$ cat src/rtl/inst_encoder_pkg.sv
// inst_encoder shared constants: RV32I opcodes, funct3 codes
// and instruction format codes used by the encoder.
package inst_encoder_pkg;

  localparam logic [6:0] OP_LUI       = 7'b0110111;
  localparam logic [6:0] OP_AUIPC     = 7'b0010111;
  localparam logic [6:0] OP_JAL       = 7'b1101111;
  localparam logic [6:0] OP_JALR      = 7'b1100111;
  localparam logic [6:0] OP_BRANCH    = 7'b1100011;
  localparam logic [6:0] OP_LOAD      = 7'b0000011;
  localparam logic [6:0] OP_STORE     = 7'b0100011;
  localparam logic [6:0] OP_ARI_ITYPE = 7'b0010011;
  localparam logic [6:0] OP_ARI_RTYPE = 7'b0110011;

  localparam logic [2:0] F3_SLL     = 3'b001;
  localparam logic [2:0] F3_SRL_SRA = 3'b101;

  typedef enum logic [2:0] {
    FMT_X,
    FMT_R,
    FMT_I,
    FMT_S,
    FMT_B,
    FMT_U,
    FMT_J
  } fmt_e;

  function automatic fmt_e fmt_of(input logic [6:0] op);
    fmt_e f;
    unique case (1'b1)
      (op == OP_LUI),
      (op == OP_AUIPC):     f = FMT_U;
      (op == OP_JAL):       f = FMT_J;
      (op == OP_JALR),
      (op == OP_LOAD),
      (op == OP_ARI_ITYPE): f = FMT_I;
      (op == OP_STORE):     f = FMT_S;
      (op == OP_BRANCH):    f = FMT_B;
      (op == OP_ARI_RTYPE): f = FMT_R;
      default:              f = FMT_X;
    endcase
    return f;
  endfunction

endpackage

$ cat src/rtl/inst_encoder_fifo.sv
// sync_fifo: small synchronous queue with flush.
// Head reads as zero while empty.
module sync_fifo #(
  parameter int WIDTH = 8,
  parameter int DEPTH = 4
) (
  input  logic             clk,
  input  logic             rst_n,
  input  logic             flush,
  input  logic             push,
  input  logic [WIDTH-1:0] din,
  input  logic             pop,
  output logic [WIDTH-1:0] dout,
  output logic             full,
  output logic             empty
);

  localparam int AW = $clog2(DEPTH);

  logic [WIDTH-1:0] mem_q [DEPTH];
  logic [WIDTH-1:0] mem_d [DEPTH];
  logic [AW:0]      wr_q, wr_d;
  logic [AW:0]      rd_q, rd_d;

  assign empty = (wr_q == rd_q);
  assign full  = (wr_q[AW] != rd_q[AW]) &&
                 (wr_q[AW-1:0] == rd_q[AW-1:0]);
  assign dout  = empty ? '0 : mem_q[rd_q[AW-1:0]];

  // Next pointers and storage; flush wins over push/pop
  always_comb begin
    mem_d = mem_q;
    wr_d  = wr_q;
    rd_d  = rd_q;
    if (flush) begin
      wr_d = '0;
      rd_d = '0;
    end else begin
      if (push && !full) begin
        mem_d[wr_q[AW-1:0]] = din;
        wr_d = wr_q + 1'b1;
      end
      if (pop && !empty) begin
        rd_d = rd_q + 1'b1;
      end
    end
  end

  // Queue state registers
  always_ff @(posedge clk or negedge rst_n) begin
    if (!rst_n) begin
      wr_q <= '0;
      rd_q <= '0;
      for (int i = 0; i < DEPTH; i++) begin
        mem_q[i] <= '0;
      end
    end else begin
      wr_q  <= wr_d;
      rd_q  <= rd_d;
      mem_q <= mem_d;
    end
  end

endmodule

$ cat src/rtl/inst_encoder.sv
// inst_encoder: packs decoded RV32I fields into words queued
// for IMEM writes. Optional ENC_IMM_CHECK_EN range checks.
module inst_encoder
  import inst_encoder_pkg::*;
#(
  parameter int          ADDR_W     = 14,
  parameter int unsigned BASE_ADDR  = 0,
  parameter int          FIFO_DEPTH = 4
) (
  input  logic              clk,
  input  logic              rst_n,
  input  logic              start,
  input  logic              req_valid,
  output logic              req_ready,
  input  logic [6:0]        req_opcode,
  input  logic [2:0]        req_funct3,
  input  logic              req_bit30,
  input  logic [4:0]        req_rd,
  input  logic [4:0]        req_rs1,
  input  logic [4:0]        req_rs2,
  input  logic [31:0]       req_imm,
  output logic              out_valid,
  input  logic              out_ready,
  output logic [ADDR_W-1:0] out_addr,
  output logic [31:0]       out_inst,
  output logic              err_illegal,
  output logic              err_range,
  output logic [15:0]       enc_count
);

  localparam logic [ADDR_W-1:0] BASE = ADDR_W'(BASE_ADDR);

  fmt_e              fmt;
  logic              shift;
  logic              legal;
  logic              imm_bad;
  logic [31:0]       inst;
  logic              accept;
  logic              push;
  logic              pop;
  logic              full;
  logic              empty;
  logic [ADDR_W-1:0] addr_q, addr_d;
  logic [15:0]       cnt_q, cnt_d;
  logic              ill_q, ill_d;

  assign req_ready   = !full && !start;
  assign accept      = req_valid && req_ready;
  assign push        = accept && legal && !imm_bad;
  assign pop         = out_valid && out_ready;
  assign out_valid   = !empty;
  assign err_illegal = ill_q;
  assign enc_count   = cnt_q;

  // Combinational encode of the request fields
  always_comb begin
    fmt   = fmt_of(req_opcode);
    legal = (fmt != FMT_X);
    shift = (req_opcode == OP_ARI_ITYPE) &&
            ((req_funct3 == F3_SLL) ||
             (req_funct3 == F3_SRL_SRA));
    inst  = '0;
    unique case (fmt)
      FMT_R: inst = {1'b0, req_bit30, 5'b0, req_rs2,
                     req_rs1, req_funct3, req_rd,
                     req_opcode};
      FMT_I: begin
        if (shift) begin
          inst = {1'b0, req_bit30, 5'b0, req_imm[4:0],
                  req_rs1, req_funct3, req_rd,
                  req_opcode};
        end else begin
          inst = {req_imm[11:0], req_rs1, req_funct3,
                  req_rd, req_opcode};
        end
      end
      FMT_S: inst = {req_imm[11:5], req_rs2, req_rs1,
                     req_funct3, req_imm[4:0],
                     req_opcode};
      FMT_B: inst = {req_imm[12], req_imm[10:5],
                     req_rs2, req_rs1, req_funct3,
                     req_imm[4:1], req_imm[11],
                     req_opcode};
      FMT_U: inst = {req_imm[31:12], req_rd, req_opcode};
      FMT_J: inst = {req_imm[20], req_imm[10:1],
                     req_imm[11], req_imm[19:12],
                     req_rd, req_opcode};
      FMT_X: inst = '0;
    endcase
  end

`ifdef ENC_IMM_CHECK_EN
  logic rng_q, rng_d;

  assign err_range = rng_q;

  // Immediate must fit the field width of its format
  always_comb begin
    imm_bad = 1'b0;
    case (fmt)
      FMT_I: begin
        if (shift) begin
          imm_bad = (req_imm[31:5] != '0);
        end else begin
          imm_bad = (req_imm[31:11] != {21{req_imm[11]}});
        end
      end
      FMT_S: imm_bad = (req_imm[31:11] != {21{req_imm[11]}});
      FMT_B: imm_bad = (req_imm[31:12] != {20{req_imm[12]}}) ||
                       req_imm[0];
      FMT_J: imm_bad = (req_imm[31:20] != {12{req_imm[20]}}) ||
                       req_imm[0];
      FMT_U: imm_bad = (req_imm[11:0] != '0);
      default: imm_bad = 1'b0;
    endcase
    rng_d = rng_q;
    if (start) begin
      rng_d = 1'b0;
    end else if (accept && legal && imm_bad) begin
      rng_d = 1'b1;
    end
  end

  // Sticky range error
  always_ff @(posedge clk or negedge rst_n) begin
    if (!rst_n) begin
      rng_q <= 1'b0;
    end else begin
      rng_q <= rng_d;
    end
  end
`else
  assign imm_bad   = 1'b0;
  assign err_range = 1'b0;
`endif

  // Address counter, word count and illegal-opcode flag
  always_comb begin
    addr_d = addr_q;
    cnt_d  = cnt_q;
    ill_d  = ill_q;
    if (start) begin
      addr_d = BASE;
      cnt_d  = '0;
      ill_d  = 1'b0;
    end else begin
      if (push) begin
        addr_d = addr_q + 1'b1;
        if (cnt_q != 16'hFFFF) begin
          cnt_d = cnt_q + 16'd1;
        end
      end
      if (accept && !legal) begin
        ill_d = 1'b1;
      end
    end
  end

  // Control state registers
  always_ff @(posedge clk or negedge rst_n) begin
    if (!rst_n) begin
      addr_q <= BASE;
      cnt_q  <= '0;
      ill_q  <= 1'b0;
    end else begin
      addr_q <= addr_d;
      cnt_q  <= cnt_d;
      ill_q  <= ill_d;
    end
  end

  sync_fifo #(
    .WIDTH (ADDR_W + 32),
    .DEPTH (FIFO_DEPTH)
  ) u_fifo (
    .clk   (clk),
    .rst_n (rst_n),
    .flush (start),
    .push  (push),
    .din   ({addr_q, inst}),
    .pop   (pop),
    .dout  ({out_addr, out_inst}),
    .full  (full),
    .empty (empty)
  );

endmodule

$ cat config.mk
export PLATFORM = asap7
export DESIGN_NAME = inst_encoder
export DESIGN_NICKNAME = d
export VERILOG_FILES = /design/src/rtl/inst_encoder_pkg.sv /design/src/rtl/inst_encoder_fifo.sv /design/src/rtl/inst_encoder.sv
export SDC_FILE = /design/constraint.sdc
export NUM_CORES = 1
export LEC_CHECK = 0
export BUFFER_PORTS_ARGS = -buffer_cell BUFx2_ASAP7_75t_R
export CAP_MARGIN = 0
export CELL_PAD_IN_SITES_DETAIL_PLACEMENT = 1
export CELL_PAD_IN_SITES_GLOBAL_PLACEMENT = 1
export CORE_ASPECT_RATIO = 0.5
export CORE_MARGIN = 2
export CORE_UTILIZATION = 40
export CORNER = BC
export DETAILED_ROUTE_END_ITERATION = 6
export HOLD_SLACK_MARGIN = 12.0
export PLACE_DENSITY_LB_ADDON = 0.1
export SETUP_SLACK_MARGIN = 5.0
export SYNTH_ARGS = -nofsm -noshare
export SYNTH_HDL_FRONTEND = slang
export SYNTH_HIERARCHICAL = 1
export SYNTH_MINIMUM_KEEP_SIZE = 0
export SYNTH_SLANG_ARGS = --single-unit
$ cat constraint.sdc
# times in ps, capacitances in fF
create_clock -name clk -period 810 [get_ports clk]
set_clock_uncertainty 20 [all_clocks]
set_input_delay 162 -clock clk [delete_from_list [all_inputs] [get_ports clk]]
set_output_delay 162 -clock clk [all_outputs]
set_load 0.5 [all_outputs]
==> results of run 1 <==
==> sequential cells by signal, indices dropped and copies added (netlist names) <==
name	flops
err_illegal	1
u_fifo/wr_q	3
u_fifo/mem_q	184
enc_count	16
u_fifo/rd_q	3
addr_q	14
==> worst max-delay path, cell delays in order (launching register included) <==
cell and delay [ps]:
DFFASRHQNx1 48, BUFx3 56, BUFx6f 46, NAND2x1 43, OA211x2 25, OA21x2 17, BUFx2 13
==> where the power goes <==
group	total [mW]	internal, mW	switching [mW]
Sequential	0.402	0.376	0.0258
Clock	0.317	0.164	0.153
Combinational	0.137	0.0726	0.0640
==> final timing paths <==
| kind | start | endpoint | slack (ps) | cells after the start |
|---|---|---|---|---|
| max | u_fifo/rd_q[1]$_DFFE_PN0P_ | out_inst[11] | 209 | 6 |
| min | addr_q[5]$_DFFE_PN0P_ | addr_q[5]$_DFFE_PN0P_ | 26 | 1 |
| max reg2reg | u_fifo/rd_q[0]$_DFFE_PN0P_ | u_fifo/mem_q[108]$_DFFE_PN0P_ | 263 | 10 |
| min reg2reg | addr_q[5]$_DFFE_PN0P_ | addr_q[5]$_DFFE_PN0P_ | 26 | 1 |
| max in group asynchronous | rst_n | u_fifo/mem_q[29]$_DFFE_PN0P_ | 545 | 2 |
| min in group asynchronous | rst_n | u_fifo/mem_q[11]$_DFFE_PN0P_ | 89 | 1 |
==> layout make-up <==
type	instances	area, µm²
Inverter	141	6.28
Tie cell	222	9.71
Clock buffer	17	4.61
Sequential cell	221	83.8
Timing Repair Buffer	141	10.6
Multi-Input combinational cell	849	89.1
Tap cell	141	4.11
Fill cell	2949	256
Clock inverter	4	0.656
==> routing by layer <==
metal  track usage [%]  up-vias  share of wire (%)
M1                   -     4979                  -
M2                20.6     8269                 39
M3                18.1      760                 51
M4                1.47      158                6.9
M5                1.96        0                3.7
M6                   0        0                  0
M7                   0        -                  0
==> placed cells by master (no fill, tap or decap), types with 2 or more instances in the layout <==
master	Yosys	routed
AND2x2	10	10
NOR3x1	3	3
AO22x1	12	12
BUFx6f	7	2
BUFx16f	0	10
INVx5	0	3
OA31x2	2	2
BUFx3	40	12
DFFASRHQNx1	221	221
OA21x2	61	61
AO211x2	2	2
OAI21x1	4	4
AND4x1	8	5
AOI21x1	187	187
BUFx2	62	126
AND4x2	0	3
OR4x1	11	11
BUFx12	0	3
AND5x2	2	2
BUFx8	0	4
XOR2x2	2	2
NAND2x1	99	99
OR5x1	8	8
OA211x2	95	95
AND2x4	4	4
OR3x1	18	17
INVx1	138	138
TIEHIx1	2	221
AO221x1	8	8
AO32x1	21	21
OR2x2	9	9
NOR2x1	25	25
AND5x1	12	12
AO31x2	3	3
AO21x2	17	17
AND3x1	20	19
AO21x1	196	196
AO222x2	5	5
==> kinds of logic after synthesis <==
| kind of cell | after synthesis | share of synthesized area [%] |
|---|---|---|
| AOI/OAI and AO/OA | 615 | 35.1 |
| xor gates and xnor gates | 4 | 0.346 |
| buffers and inverters | 257 | 8.74 |
| DFF | 221 | 44.2 |
| other | 3 | 0.0692 |
| and+or+nand+nor | 230 | 11.6 |
==> stage by stage <==
step,setup WS [ps],std cells
floorplan,377,1549
global placement,223,1715
detailed placement,222,1715
CTS,252,1736
global route,210,1736
finish,209,1736
==> results_dict.tcl, run 1 <==
set metrics [dict create \
    wl_m4_um 345 \
    grt_max_degree 129 \
    worstSetupStartpointType "flip-flop" \
    cp_data_required_time_ps 628 \
    synth_seq_cells 221 \
    rsz0062_at_grt "no" \
    clk_pin_slew_worst_paths_ps 16 \
    slew_headroom_pct 3.83 \
    setup_viol 0 \
    drt-m2-wl_mm 1.95 \
    synth_top_cell_area_share_pct 44.2 \
    drtIter0Drc 363 \
    wl_mm 5.04 \
    clkLatencyLatePin_ps 62 \
    yosys-top-cells-area "DFFASRHQNx1 44%, AOI21x1 12%, AO21x1 9.0%" \
    routabilityCongestion 0.546 \
    syn_inst 1330 \
    overflow 0 \
    placed_area_um2 204 \
    firstDrtPassIters 4 \
    placementRows 56 \
    start_util_pct 40.8 \
    yosys-top-cells-count "221 x DFFASRHQNx1, 196 x AO21x1, 187 x AOI21x1" \
    cts.repair.resized 0 \
    synthMostInstantiatedCell "DFFASRHQNx1" \
    num_io_pins 129 \
    hp-class "flip-flop to flip-flop" \
    worstSetupPathType "flip-flop to output pin" \
    synthFlopType "DFFASRHQNx1" \
    whs_ps 25.7 \
    vias 14166 \
    dp_hpwl_mm 3.24 \
    tns_ps 0 \
    design_area_um2 209 \
    drive_above_1_share_pct 24.0 \
    worst_pin_slew_ps 308 \
    holdBufCountCts 0 \
    power_density_nw_per_um2 4090 \
    ant_nets 0 \
    wire_per_inst_um 2.90 \
    syn_area_um2 189 \
    cp.arrival_ps 419 \
    cts_root_buf "BUFx8" \
    numCtsBuffers 13 \
    postLayoutCoreUtil_pct 45.0 \
    max_freq_mhz 1660 \
    nets 1652 \
    cp_max_fo 128 \
    cap_violations 0 \
    synth-seq-area-share_pct 44.2 \
    areaGrowthSynthToFinish_pct 10.2 \
    synth_cell_types 45 \
    numClockSinks 221 \
    clk_path_buf_depth 3 \
    core_um2 465 \
    leakage_nw 118 \
    async_flop_share_pct 100 \
    htree_levels 1 \
    die_x_um 34.8 \
    fin_crit_ps 601 \
    grt_pass1_wl_mm 7.66 \
    die-area_um2 674 \
    wl_m3_mm 2.55 \
    outcome "completed" \
    portBuffers 127 \
    via_per_inst 8.16 \
    peakVddDrop_mv 1.79 \
    synth_area_leader_cell "DFFASRHQNx1" \
    fin_crit_sh_pct 74.2 \
    endpoint_kind "output pin" \
    avgSynthCellArea_um2 0.142 \
    grt_pass1_vias 13203 \
    final-hold-violation-count 0 \
    tritoncts "done" \
    p_total_mw 0.855 \
    drc_errors 0 \
    diodes 0 \
    grt_usage_pct 8.68 \
    die_h_um 19.4 \
    drv_slew 0 \
    yosysWarnings 33 \
    postCtsSetupBuffers 0 \
]
Power figures use the tool's default switching activity.
==> run 2, diff against run 1 <==
--- a/config.mk
+++ b/config.mk
@@ -5,6 +5,7 @@
 export SDC_FILE = /design/constraint.sdc
 export NUM_CORES = 1
 export LEC_CHECK = 0
+export ABC_AREA = 1
 export BUFFER_PORTS_ARGS = -buffer_cell BUFx2_ASAP7_75t_R
 export CAP_MARGIN = 0
 export CELL_PAD_IN_SITES_DETAIL_PLACEMENT = 1
==> constraint.sdc (replaced) <==
# times in ps, capacitances in fF
create_clock -name clk -period 510 [get_ports clk]
set_clock_uncertainty 20 [all_clocks]
set_input_delay 102 -clock clk [delete_from_list [all_inputs] [get_ports clk]]
set_output_delay 102 -clock clk [all_outputs]
set_load 0.5 [all_outputs]
==> run 2 against run 1 <==
Area after synthesis is 16% higher. Setup slack worse by 160 ps. Sequential share of layout area shrank 5.2 points. Via count grew 6.9%. Design area increased by 15%. Die area grew 13%. Hold slack got worse by 6.4 ps. Non-clock buffer count grew 26. Power rose by 14%.
==> results_dict.tcl, run 2 <==
set metrics [dict create \
    grt_usage_pct 8.59 \
    grt_max_degree 72 \
    core_um2 536 \
    yosys-top-cells-count "265 x INVx1, 221 x DFFASRHQNx1, 191 x NAND2x1" \
    fin_crit_sh_pct 90.4 \
    largest_reg_flops 184 \
    die_h_um 20.6 \
    routabilityCongestion 0.569 \
    die_x_um 37.2 \
    grt_pass1_wl_mm 8.46 \
    p_switching_mw 0.322 \
    firstDrtPassIters 4 \
    power.internal_mw 0.655 \
    max_freq_mhz 2170 \
    critPathSlowestCell "NOR2x1" \
    worst_pin_slew_ps 281 \
    areaGrowthSynthToFinish_pct 9.11 \
    htree_levels 1 \
    worstSetupPathType "flip-flop to output pin" \
    crit-reg2reg-capture "u_fifo/mem_q[98]$_DFFE_PN0P_" \
    fin_crit_ps 461 \
    nets 1935 \
    mostFrequentLayoutCells "262 x INVx1, 221 x DFFASRHQNx1, 221 x TIEHIx1" \
    pwr-share-comb_pct 10.7 \
    yosys-top-cells-area "DFFASRHQNx1 38%, NAND3x1 11%, OAI21x1 9.4%" \
    holdBufCountCts 0 \
    syn_inst 1584 \
    numClockSinks 221 \
    final_common_cell "INVx1" \
    hold_path_depth 1 \
    dp_hpwl_mm 3.71 \
    ant_nets 0 \
    synth_area_leader_cell "DFFASRHQNx1" \
    final-hold-violation-count 0 \
    rrSetupSlack_ps 109 \
    die-area_um2 765 \
    grt_pass1_vias 14828 \
    multi_input_area_um2 112 \
    endpoint_kind "output pin" \
    critPathBufInv 3 \
    cts.repair.resized 0 \
    vias 15141 \
    clk_path_buf_depth 3 \
    min_to "u_fifo/mem_q[52]$_DFFE_PN0P_" \
    wl_mm 5.58 \
    drtIter0Drc 217 \
    tritoncts "done" \
    syn_area_um2 220 \
    synth-seq-area-share_pct 38.1 \
    async_flop_share_pct 100 \
    rsz0062_at_grt "no" \
    pwr-share-clk_pct 47.6 \
    reg2reg_from "u_fifo/rd_q[1]$_DFFE_PN0P_" \
    critPathTopFamily "buffers and inverters" \
    leakage_nw 131 \
    drt-m2-wl_mm 2.19 \
    synth_cell_types 40 \
    reg2reg_depth 14 \
    yosysWarnings 33 \
    outcome "completed" \
    cp-startpoint "u_fifo/rd_q[1]$_DFFE_PN0P_" \
    synth_seq_cells 221 \
    clk_pin_slew_worst_paths_ps 20 \
    ff_latch_area_um2 83.8 \
    slowest_delay_ps 56 \
    hp-class "flip-flop to flip-flop" \
    top_register "u_fifo/mem_q" \
    cp_max_fo 51 \
    power_density_nw_per_um2 4070 \
    cp_data_required_time_ps 388 \
    clkLatencyLatePin_ps 64 \
    path_cells "BUFx6f -> NOR2x1 -> BUFx3 -> AO22x1 -> OA21x2 -> BUFx2" \
    drc_errors 0 \
    p_sw_share_pct 33.0 \
    via_per_inst 7.47 \
    diodes 0 \
    drv_slew 0 \
    postLayoutCoreUtil_pct 44.7 \
    drive_above_1_share_pct 21.1 \
    num_io_pins 129 \
    cp.arrival_ps 339 \
    synth_top_cell_area_share_pct 38.1 \
    slew_headroom_pct 12.2 \
    wire_per_inst_um 2.75 \
    avgSynthCellArea_um2 0.139 \
    portBuffers 127 \
    wl_m4_um 322 \
    synthMostInstantiatedCell "INVx1" \
    p_seq_share_pct 41.6 \
    synthFlopType "DFFASRHQNx1" \
    hp-start "u_fifo/mem_q[52]$_DFFE_PN0P_" \
    overflow 0 \
    cp.depth 6 \
    start_util_pct 41.0 \
    worstSetupStartpointType "flip-flop" \
    placementRows 60 \
    n_fill_cell 3429 \
    postCtsSetupBuffers 0 \
    tns_ps 0 \
    peakVddDrop_mv 2.39 \
    cap_violations 0 \
    wl_m3_mm 2.90 \
    cts_root_buf "BUFx8" \
    numCtsBuffers 13 \
    setup_viol 0 \
]
[run 2: cell families (layout without fill, tap and decap cells)]
logic type	after synthesis	after routing	synth area share, %
compound gates	472	472	24.6
buf+inv	386	460	11.1
simple gates	485	485	24.9
xor+xnor	17	17	1.27
flops	221	221	38.1
other cells	3	222	0.0597
[run 2: per-stage QoR]
step | instances | setup slack, ps | cell area, µm² | hold WS, ps | power, mW
floorplan | 1803 | 151 | 229 | 18.1 | 0.487
global placement | 2008 | 82.6 | 236 | 19.1 | 0.521
detailed placement | 2008 | 77.1 | 236 | 19.4 | 0.523
CTS | 2028 | 58.9 | 240 | 19.6 | 0.985
global route | 2028 | 31.8 | 240 | 20.5 | 1.01
finish | 2028 | 48.7 | 240 | 19.3 | 0.977
[run 2: cell type report]
type                       count  area share [%]
clock buffer                  17            1.72
clock inverter                 3           0.103
sequential                   221            34.9
tie                          222            4.05
multi-input combinational    974            46.6
timing repair buffer         167            5.70
inverter                     273            5.08
tap                          151            1.84
[run 2: per-layer routing]
metal  vias to the layer above  track usage, %
M3                         644            19.0
M7                           -               0
M5                           4            1.56
M2                        8896            19.4
M1                        5443               -
M6                           0               0
M4                         154            1.47
[run 2: how the worst max path moves through the flow]
stage                                               end  slack, ps
final                                       out_inst[7]         49
after global routing                        out_inst[9]         32
after CTS                                  out_inst[30]         59
after detailed placement   u_fifo/mem_q[98]$_DFFE_PN0P_         77
after global placement    u_fifo/mem_q[145]$_DFFE_PN0P_         83
after floorplan            u_fifo/mem_q[83]$_DFFE_PN0P_        151
[run 2: power groups by stage]
stage / logic, mW / registers (mW) / clock network (mW)
finish: 0.105 / 0.407 / 0.466
global route: 0.111 / 0.407 / 0.489
CTS: 0.105 / 0.408 / 0.472
detailed placement: 0.105 / 0.418 / 0
global placement: 0.104 / 0.418 / 0
floorplan: 0.0693 / 0.417 / 0
==> run 3, diff against run 2 <==
--- a/config.mk
+++ b/config.mk
@@ -10,12 +10,12 @@
 export CAP_MARGIN = 0
 export CELL_PAD_IN_SITES_DETAIL_PLACEMENT = 1
 export CELL_PAD_IN_SITES_GLOBAL_PLACEMENT = 1
-export CORE_ASPECT_RATIO = 0.5
+export CORE_ASPECT_RATIO = 1.75
 export CORE_MARGIN = 2
 export CORE_UTILIZATION = 40
 export CORNER = BC
 export DETAILED_ROUTE_END_ITERATION = 6
-export HOLD_SLACK_MARGIN = 12.0
+export HOLD_SLACK_MARGIN = 2.0
 export PLACE_DENSITY_LB_ADDON = 0.1
 export SETUP_SLACK_MARGIN = 5.0
 export SYNTH_ARGS = -nofsm -noshare
==> run 3 against run 2 <==
Count of clock-buffer cells in the layout is 2 higher. Sequential share of layout area is 0.39 points lower. Wire length up 2.3%. Register-to-register slack better by 11 ps. Combinational power barely moved. Critical path depth grew 1. Clock power up 4%. Hold slack got worse by 0.12 ps. Core utilization is 0.099 points lower. Via count is 1.1% lower. Fmax increased by 3.8%. First-iteration DRC count rose by 4.1%. Largest cell class unchanged.
==> results_dict.tcl, run 3 (synthesized netlist as in run 2, its figures left out) <==
set metrics [dict create \
    placed_area_um2 238 \
    die_h_um 35.0 \
    portBuffers 127 \
    overflow 0 \
    cts.repair.resized 0 \
    setup_viol 0 \
    die-area_um2 761 \
    holdBufCountCts 0 \
    worst_pin_slew_ps 235 \
    fin_crit_ps 444 \
    grt_pass1_wl_mm 8.55 \
    peakVddDrop_mv 2.36 \
    start_util_pct 40.5 \
    tns_ps 0 \
    max_freq_mhz 2250 \
    drc_errors 0 \
    ant_nets 0 \
    clk_path_buf_depth 3 \
    drv_slew 0 \
    design_area_um2 243 \
    cap_violations 0 \
    num_io_pins 129 \
    firstDrtPassIters 4 \
    core_um2 544 \
    hp-class "flip-flop to flip-flop" \
    cts_root_buf "BUFx8" \
    top_register "u_fifo/mem_q" \
    fin_cells 2105 \
    wl_mm 5.71 \
    postCtsSetupBuffers 0 \
    worstSetupStartpointType "flip-flop" \
    worstSetupPathType "flip-flop to output pin" \
    tritoncts "done" \
    largest_reg_flops 184 \
    cp_max_fo 34 \
    clkLatencyLatePin_ps 64 \
    rsz0062_at_grt "no" \
    worst_slack_ps 65.6 \
    clk_pin_slew_worst_paths_ps 17 \
    place_inst 2084 \
    drtIter0Drc 226 \
    dp_hpwl_mm 3.77 \
    grt_usage_pct 8.85 \
    postLayoutCoreUtil_pct 44.6 \
    slew_headroom_pct 26.6 \
    nets 1934 \
    cp_data_required_time_ps 388 \
    outcome "completed" \
    grt_max_degree 90 \
    cp.arrival_ps 322 \
    wire_per_inst_um 2.71 \
    final_common_cell "INVx1" \
    htree_levels 1 \
    via_per_inst 7.12 \
    n_fill_cell 3562 \
    power_density_nw_per_um2 4110 \
    mostFrequentLayoutCells "262 x INVx1, 221 x DFFASRHQNx1, 221 x TIEHIx1" \
    leakage_nw 132 \
    routabilityCongestion 0.560 \
    multi_input_area_um2 112 \
    ff_latch_area_um2 83.8 \
    vias 14981 \
    endpoint_kind "output pin" \
    diodes 0 \
    grt_pass1_vias 14413 \
    areaGrowthSynthToFinish_pct 10.3 \
    placementRows 114 \
    fin_crit_sh_pct 87.1 \
    place_ws_ps 77.7 \
    drive_above_1_share_pct 21.1 \
    die_x_um 21.7 \
    final-hold-violation-count 0 \
    numClockSinks 221 \
    numCtsBuffers 13 \
]
run 3: cell types whose count changed in the layout (fill, tap and decap cells not counted), sizes merged:
cell / delta
BUF: +1
INV: -1
run 3: critical path, cell delays in order, from the launching register on:
cell and delay, ps:
DFFASRHQNx1 43, BUFx3 28, BUFx3 49, NOR2x1 23, BUFx3 34, AO22x1 30, OA21x2 17, BUFx2 13
run 3: area by class of cell:
class	count	area share, %
multi-input combinational	974	46.1
sequential	221	34.5
timing repair buffer	166	5.69
inverter	273	5.02
tie	222	4.00
tap	228	2.74
clock buffer	19	1.87
clock inverter	2	0.0661
run 3: power by group:
part / internal (mW) / switching [mW]
clock: 0.246 / 0.238
combinational: 0.0265 / 0.0791
sequential: 0.405 / 0.00275
run 3: path summary, 6_finish.rpt:
check | endpoint | from | cells after the start | slack (ps)
max | out_inst[7] | u_fifo/rd_q[0]$_DFFE_PN0P_ | 7 | 66
min in group asynchronous | u_fifo/mem_q[7]$_DFFE_PN0P_ | rst_n | 1 | 38
max in group asynchronous | u_fifo/mem_q[79]$_DFFE_PN0P_ | rst_n | 2 | 285
min | u_fifo/mem_q[81]$_DFFE_PN0P_ | u_fifo/mem_q[81]$_DFFE_PN0P_ | 1 | 19
max reg2reg | u_fifo/mem_q[118]$_DFFE_PN0P_ | u_fifo/wr_q[0]$_DFFE_PN0P_ | 12 | 120
min reg2reg | u_fifo/mem_q[81]$_DFFE_PN0P_ | u_fifo/mem_q[81]$_DFFE_PN0P_ | 1 | 19
run 3: metrics by stage:
step	total power [mW]	hold WS, ps
after CTS	1.00	19.7
final	0.997	19.2
after floorplan	0.487	18.1
after global placement	0.522	19.1
after detailed placement	0.523	19.5
after global routing	1.03	20.4
run 3: layer usage:
metal / vias up / GRT usage (%) / routed length (µm)
M5: 0 / 1.18 / 86
M3: 549 / 20.2 / 3070
M7: - / 0 / 0
M4: 76 / 1.66 / 353
M6: 0 / 0 / 0
M1: 5440 / - / -
M2: 8916 / 19.5 / 2200
